$ cat src/rtl/fifo_uart_tx.sv
// Byte-wide FIFO-fed UART transmitter (8N1, or 8E1 when FIFO_UART_TX_PARITY_EN is defined).
// Pulls one byte per frame from an upstream FIFO with one cycle of read latency.
module fifo_uart_tx #(
   parameter int unsigned CLKS_PER_BIT = 868
) (
   input  logic       clk_i,
   input  logic       rst_i,
   input  logic       enable_i,
   input  logic       fifo_empty_i,
   input  logic [7:0] fifo_data_i,
   output logic       fifo_read_o,
   output logic       tx_o,
   output logic       busy_o,
   output logic       frame_done_o
);

   localparam logic [15:0] BaudMax = 16'(CLKS_PER_BIT - 1);

   typedef enum logic [2:0] {
      StIdle,
      StFetch,
      StLoad,
      StStart,
      StData,
`ifdef FIFO_UART_TX_PARITY_EN
      StParity,
`endif
      StStop
   } state_e;

   state_e      state_q, state_d;
   logic [15:0] baud_q, baud_d;
   logic [2:0]  bit_q, bit_d;
   logic [7:0]  shift_q, shift_d;
   logic        baud_end;

`ifdef FIFO_UART_TX_PARITY_EN
   logic        parity_q, parity_d;
`endif

   assign baud_end = (baud_q == BaudMax);

   always_ff @(posedge clk_i) begin
      if (rst_i) begin
         state_q  <= StIdle;
         baud_q   <= 16'd0;
         bit_q    <= 3'd0;
         shift_q  <= 8'd0;
`ifdef FIFO_UART_TX_PARITY_EN
         parity_q <= 1'b0;
`endif
      end else begin
         state_q  <= state_d;
         baud_q   <= baud_d;
         bit_q    <= bit_d;
         shift_q  <= shift_d;
`ifdef FIFO_UART_TX_PARITY_EN
         parity_q <= parity_d;
`endif
      end
   end

   always_comb begin
      state_d      = state_q;
      baud_d       = baud_q;
      bit_d        = bit_q;
      shift_d      = shift_q;
`ifdef FIFO_UART_TX_PARITY_EN
      parity_d     = parity_q;
`endif
      fifo_read_o  = 1'b0;
      tx_o         = 1'b1;
      busy_o       = 1'b1;
      frame_done_o = 1'b0;

      unique case (state_q)
         StIdle: begin
            busy_o = 1'b0;
            baud_d = 16'd0;
            bit_d  = 3'd0;
            // Gated by reset so a pending byte is never popped during reset.
            if (enable_i && !fifo_empty_i && !rst_i) begin
               fifo_read_o = 1'b1;
               state_d     = StFetch;
            end
         end

         StFetch: begin
            state_d = StLoad;
         end

         StLoad: begin
            shift_d = fifo_data_i;
            bit_d   = 3'd0;
            baud_d  = 16'd0;
`ifdef FIFO_UART_TX_PARITY_EN
            parity_d = ^fifo_data_i;
`endif
            state_d = StStart;
         end

         StStart: begin
            tx_o = 1'b0;
            if (baud_end) begin
               baud_d  = 16'd0;
               state_d = StData;
            end else begin
               baud_d = baud_q + 16'd1;
            end
         end

         StData: begin
            tx_o = shift_q[0];
            if (baud_end) begin
               baud_d  = 16'd0;
               shift_d = {1'b0, shift_q[7:1]};
               bit_d   = bit_q + 3'd1;
               if (bit_q == 3'd7) begin
`ifdef FIFO_UART_TX_PARITY_EN
                  state_d = StParity;
`else
                  state_d = StStop;
`endif
               end
            end else begin
               baud_d = baud_q + 16'd1;
            end
         end

`ifdef FIFO_UART_TX_PARITY_EN
         StParity: begin
            tx_o = parity_q;
            if (baud_end) begin
               baud_d  = 16'd0;
               state_d = StStop;
            end else begin
               baud_d = baud_q + 16'd1;
            end
         end
`endif

         StStop: begin
            tx_o = 1'b1;
            if (baud_end) begin
               frame_done_o = 1'b1;
               baud_d       = 16'd0;
               state_d      = StIdle;
            end else begin
               baud_d = baud_q + 16'd1;
            end
         end

         default: begin
            state_d = StIdle;
         end
      endcase
   end

endmodule

$ cat config.mk
export PLATFORM = ihp-sg13g2
export DESIGN_NAME = fifo_uart_tx
export DESIGN_NICKNAME = d
export VERILOG_FILES = /design/src/rtl/fifo_uart_tx.sv
export SDC_FILE = /design/constraint.sdc
export NUM_CORES = 1
export LEC_CHECK = 0
export BUFFER_PORTS_ARGS = -buffer_cell sg13g2_buf_2
export CORE_ASPECT_RATIO = 1.1
export CORE_MARGIN = 18
export CORE_UTILIZATION = 46
export DETAILED_ROUTE_END_ITERATION = 10
export GPL_ROUTABILITY_DRIVEN = 0
export PLACE_DENSITY = 0.67
export SYNTH_ARGS = -nofsm -noshare
export SYNTH_HDL_FRONTEND = slang
export SYNTH_SLANG_ARGS = --single-unit
$ cat constraint.sdc
create_clock -name clk_i -period 2 [get_ports clk_i]
set_input_delay 0 -clock clk_i [delete_from_list [all_inputs] [get_ports clk_i]]
set_output_delay 0 -clock clk_i [all_outputs]
set_load 0.005 [all_outputs]
==> flow_summary.toml, run 1 <==
[sta]
clock.fmax_mhz = 707
hold_violations = 0
final.setup.tns_ns = 0
setup_viol = 0
period_minus_slack_ns = 1.41
fin_skew_ns = 0.00458
finalHoldWorstSlack_ns = 0.0680
worst_slew_margin_rel_pct = 81.7
drv_fanout = 0
slew_viol_final = 0
tightest_slew_ns = 0.459
rsz0062_at_grt = "no"
setup_ws_ns = 0.586
finalCritPeriodShare_pct = 70.7

[setup_path]
worstSetupStartpointType = "flip-flop"
crit_fanout = 8
crit_path_end_kind = "flip-flop"
r2r_start = "state_q[2]"
critPathArrivalTime_ns = 1.52
r2r_cells = 6
crit_start = "state_q[2]"
cp.required_ns = 2.10
worstSetupPathType = "flip-flop to flip-flop"

[clocking]
postCtsSetupBuffers = 0
cts_inserted_buffers = 9
clockBufferDepth = 2
clk_latency_ns = 0.22
path_clk_slew_ns = 0.04
cts.sinks = 30
cts_root_buffer = "buf_4"
cts_tree = "done"
h-tree-depth = 3

[grt]
grt_pass1_wl_um = 8910
grt_pass1_vias = 1563
grt_max_degree = 9
antenna_found_initial = 0
grtUsageTotal_pct = 5.46
grt_overflow = 0

[synth]
ys.flop_type = "dfrbpq_1"
yosysWarnings = 1
synth_comb_area_leader = "simple AND/OR/NAND/NOR gates"
yosysSeqAreaShare_pct = 44.4
netlist_top_cells_area = "dfrbpq_1 (44%), mux2_1 (4.9%), o21ai_1 (4.9%)"
synth_xor_xnor_area_share_pct = 0.876
yosys.area.top_type = "dfrbpq_1"
syn-cell-area_sq_mm = 0.00331
syn_inst = 216
synth-seq-cells = 30
muxShareOfSynthArea_pct = 5.53
synth_cell_types = 35
avgSynthCellArea_sq_um = 15.3
synth.top_cell.area_share_pct = 44.4
synth_compound_area_share_pct = 14.3
synth_simple_gate_area_share_pct = 30.3

[floorplanning]
initial_utilization_pct = 47.3
die_x_um = 117
io-pin-count = 16
taps = 0
fp.dieH_um = 125
die_area_sq_mm = 0.0146
core_area_sq_mm = 0.00701
rows = 23

[routing]
ant_nets = 0
wirelength_metal2_um = 3020
viasPerCell = 5.81
metal3_length_um = 2270
drcViolationCount = 0
drt_pass1_iterations = 4
wire_per_inst_um = 19.8
vias = 1581
metal4WireLength_um = 96
top_layer_used = "Metal4"
wirelength_um = 5390
drt-initial-drc-count = 101

[final_layout]
drive_gt1_share_pct = 12.1
layoutNonFillerInstCount = 272
mostFrequentLayoutCells = "dfrbpq_1 (30), tiehi (30), nor2_1 (22)"
syn_to_final_growth_pct = 14.9
diodes = 0
fin_nets = 284

[hold_path]
hold_path_class = "input pin to flip-flop"
hold_path_startpoint = "fifo_data_i[5]"
hold_path_depth = 4

[outcome]
status = "finished, final reports clean"

[power_and_ir_drop]
p_leak_nw = 217
power_mw = 1.23
ir_drop_mv = 2.13
powerDensity_mw_per_mm2 = 324

[placement]
io_buffers = 15
placedCellCount = 259
dp_hpwl_um = 4100
pre_cts_ws_ns = 0.618

[job]
cap_violations = 0
==> worst max-delay path, cell delays in order, from the launching register on <==
cell and delay [ns]:
dfrbpq_1 0.19, buf_1 0.14, nand3b_1 0.31, a21oi_2 0.23, o21ai_1 0.17, o21ai_1 0.13
a21o_1 0.13
==> Yosys cell counts, types with 3 or more instances <==
master and n:
buf_1 6, and4_1 3, inv_1 8, nand3_1 9
a21oi_1 11, mux2_1 9, a21o_1 7, and2_1 8
nor2b_1 11, nor4_1 8, a22oi_1 6, nor2_1 22
dfrbpq_1 30, buf_2 3, nor3_1 14, nand4_1 5
or2_1 3, nand2_1 9, o21ai_1 18, nand2b_1 7
==> worst paths after layout <==
path	slack (ns)	end
worst min-delay path	0.07	shift_q[5]
worst min register to register	0.30	shift_q[0]
worst max register to register	0.59	baud_q[8]
worst max-delay path	0.59	baud_q[8]
==> state kept, by name, summed over array words and instances, names as in the netlist <==
register,count
bit_q,3
state_q,3
baud_q,16
shift_q,8
==> logic make-up after synthesis <==
logic type	after synthesis
and+or+nand+nor	108
AOI/OAI and AO/OA	46
DFF	30
buffers and inverters	19
muxes	10
xor gates and xnor gates	2
other	1
==> power breakdown <==
| group | switching, mW | internal [mW] | total, mW |
|---|---|---|---|
| registers | 0.00906 | 0.835 | 0.844 |
| clock network | 0.144 | 0.167 | 0.311 |
| logic | 0.0427 | 0.0337 | 0.0764 |
| total | 0.196 | 1.04 | 1.23 |
==> metrics by stage <==
stage / area [sq um] / util [%]
floorplan: 3520 / -
CTS: 3810 / 54.3
finish: 3810 / 54.3
detailed placement: 3630 / 51.8
global placement: 3630 / 51.8
global route: 3810 / 54.3
==> layer usage <==
metal,global-route usage (%),vias up
Metal4,0,0
Metal2,14.4,676
Metal1,-,874
Metal5,0,-
Metal3,8.32,31
==> final cells by class <==
| cell class | instances | area [sq um] |
|---|---|---|
| Clock buffer | 9 | 131 |
| Sequential cell | 30 | 1470 |
| Inverter | 8 | 43.5 |
| Timing Repair Buffer | 27 | 241 |
| Multi-Input combinational cell | 166 | 1690 |
| Tie cell | 30 | 218 |
| Fill cell | 395 | 3200 |
| Clock inverter | 2 | 10.9 |
==> timing repair <==
action | in CTS | in global routing
resized for setup | 0 | 0
hold endpoints to repair | 2 | 0
endpoints found under the setup margin | 0 | 0
hold buffers | 2 | 0
No activity file was read; power rests on OpenSTA's default activity.
==> run 2, diff against run 1 <==
- PLACE_DENSITY: 0.67 -> 0.7
- clock period: 2 -> 1.2 ns (I/O delays scaled with it)
==> run 2 against run 1 <==
Net effect: final area grew 8.8%; cell count grew 12%; clock power grew 66%; combinational power grew 90%; core utilization grew 4.8 points; sequential power grew 66%; clock-buffer cell count is the same; critical endpoint is now frame_done_o; largest power group unchanged.
==> flow_summary.toml, run 2 (synthesis gave the netlist of run 1 again) <==
[routing]
viasPerCell = 5.58
drt-initial-drc-count = 72
wire_per_inst_um = 18.9
drt_pass1_iterations = 4
ant_nets = 0
vias = 1697
wirelength_um = 5750
drcViolationCount = 0

[hold_path]
hold_path_depth = 4
whs_endpoint = "shift_q[3]"
hold_path_startpoint = "fifo_data_i[3]"
hold_path_class = "input pin to flip-flop"

[outcome]
status = "finished, final reports clean"

[clocking]
cts_tree = "done"
path_clk_slew_ns = 0.04
cts.sinks = 30
clockBufferDepth = 2
h-tree-depth = 3
cts_inserted_buffers = 9
clk_latency_ns = 0.22
cts_root_buffer = "buf_4"

[setup_path]
slowest_stage = "dfrbpq_2"
r2r_cells = 6
cpLargestDelayFamily = "simple AND/OR/NAND/NOR gates"
max_stage_delay_ns = 0.19
r2r_start = "baud_q[5]"
cp.required_ns = 1.20
worstSetupPathType = "flip-flop to primary output"
worstPathCellList = "nor4_2, nand4_1, buf_2, nor3_2, nor2b_2, buf_2"
crit_fanout = 5
worst-r2r-setup-slack_ns = 0.06
crit_path_end_kind = "primary output"
crit_top_cell = "buf_2"
critPathArrivalTime_ns = 1.14
rr_endpoint = "bit_q[1]"
cp_num_buf_inv = 2
worstSetupStartpointType = "flip-flop"

[grt]
grtUsageTotal_pct = 5.78
metal3_usage_pct = 8.61
grt_overflow = 0
grt_max_degree = 9
grt_pass1_vias = 1726
metal2_usage_pct = 15.4
antenna_found_initial = 0
grt_pass1_wl_um = 9570
use_metal4_pct = 0
grt_busiest_layer = "Metal2"

[sta]
rsz0062_at_grt = "yes"
worst_slew_margin_rel_pct = 92.3
setup_viol = 0
drv_fanout = 0
tightest_slew_ns = 0.193
period_minus_slack_ns = 1.14
setup_ws_ns = 0.0553
fin_skew_ns = 0.00480
slew_viol_final = 0
clock.fmax_mhz = 874
hold_violations = 0
finalCritPeriodShare_pct = 95.4

[floorplanning]
core_area_sq_mm = 0.00701
fp.dieH_um = 125
die_area_sq_mm = 0.0146
taps = 0
die_x_um = 117
initial_utilization_pct = 47.3
rows = 23
io-pin-count = 16

[power_and_ir_drop]
ir_drop_mv = 7.45
p_leak_nw = 196
powerDensity_mw_per_mm2 = 499

[placement]
placed_area_sq_mm = 0.00386
pre_cts_ws_ns = 0.00768
dp_hpwl_um = 4380
io_buffers = 15

[final_layout]
mostFrequentLayoutCells = "buf_1 (32), tiehi (30), dfrbpq_1 (25)"
syn_to_final_growth_pct = 25.0
fin_nets = 316
diodes = 0
drive_gt1_share_pct = 19.7
largest-register = "baud_q"
fillCellCount = 397
final_common_cell = "buf_1"
top_regs = "baud_q (16), shift_q (8)"
largest_register_ffs = 16
final_area_sq_mm = 0.00414

[job]
cap_violations = 0
run 2: worst register-to-register path, delay by kind of cell, from the launching register on:
| kind | cells | stage delay [ns] |
|---|---|---|
| buf+inv | 1 | 0.09 |
| flops | 1 | 0.18 |
| simple gates | 3 | 0.56 |
| xor+xnor | 1 | 0.13 |
| compound gates | 1 | 0.05 |
run 2: worst max path at each step:
stage	startpoint	depth (start not counted)	to	slack [ns]
after detailed placement	baud_q[15]	7	shift_q[1]	0.008
after global placement	baud_q[15]	7	shift_q[2]	0.04
after CTS	baud_q[15]	7	shift_q[2]	0.007
final	baud_q[15]	6	frame_done_o	0.06
after global routing	state_q[2]	7	shift_q[1]	-0.06
after floorplan	baud_q[11]	5	baud_q[5]	0.09
run 2: area by class of cell:
| class | instances | area, sq um | area share, % |
|---|---|---|---|
| clock buffers | 9 | 131 | 3.16 |
| clock inverters | 2 | 10.9 | 0.263 |
| inverters | 8 | 43.5 | 1.05 |
| multi-input cells | 166 | 1750 | 42.2 |
| flip-flops and latches | 30 | 1480 | 35.7 |
| tie cells | 30 | 218 | 5.26 |
| repair buffers | 59 | 510 | 12.3 |
run 2: where the power goes:
part | internal (mW) | total, mW | switching, mW
clock network | 0.278 | 0.517 | 0.238
registers | 1.39 | 1.40 | 0.00985
logic | 0.0620 | 0.145 | 0.0832
total | 1.73 | 2.06 | 0.331
run 2: timing repair:
action,in CTS,in global routing
hold buffers,1,0
setup buffers,0,4
gates cloned,0,0
resized for setup,1,19
endpoints found under the hold margin,1,0
pin swaps,1,6
setup endpoints to repair,3,20
run 2: through the flow:
| step | setup TNS (ns) | power (mW) | util, % | hold slack (ns) | instances |
|---|---|---|---|---|---|
| after global routing | -0.326 | 2.15 | 59.1 | 0.0688 | 304 |
| final | 0 | 2.06 | 59.1 | 0.0670 | 304 |
| after detailed placement | 0 | 1.55 | 55.1 | 0.212 | 288 |
| after floorplan | 0 | 1.51 | - | 0.0719 | 245 |
| after global placement | 0 | 1.55 | 55.1 | 0.212 | 288 |
| after CTS | 0 | 2.08 | 57.5 | 0.0628 | 300 |
run 2: layer usage:
layer | vias up | wire (um)
Metal5 | - | 0
Metal4 | 0 | 133
Metal3 | 29 | 2410
Metal2 | 730 | 3210
Metal1 | 938 | -
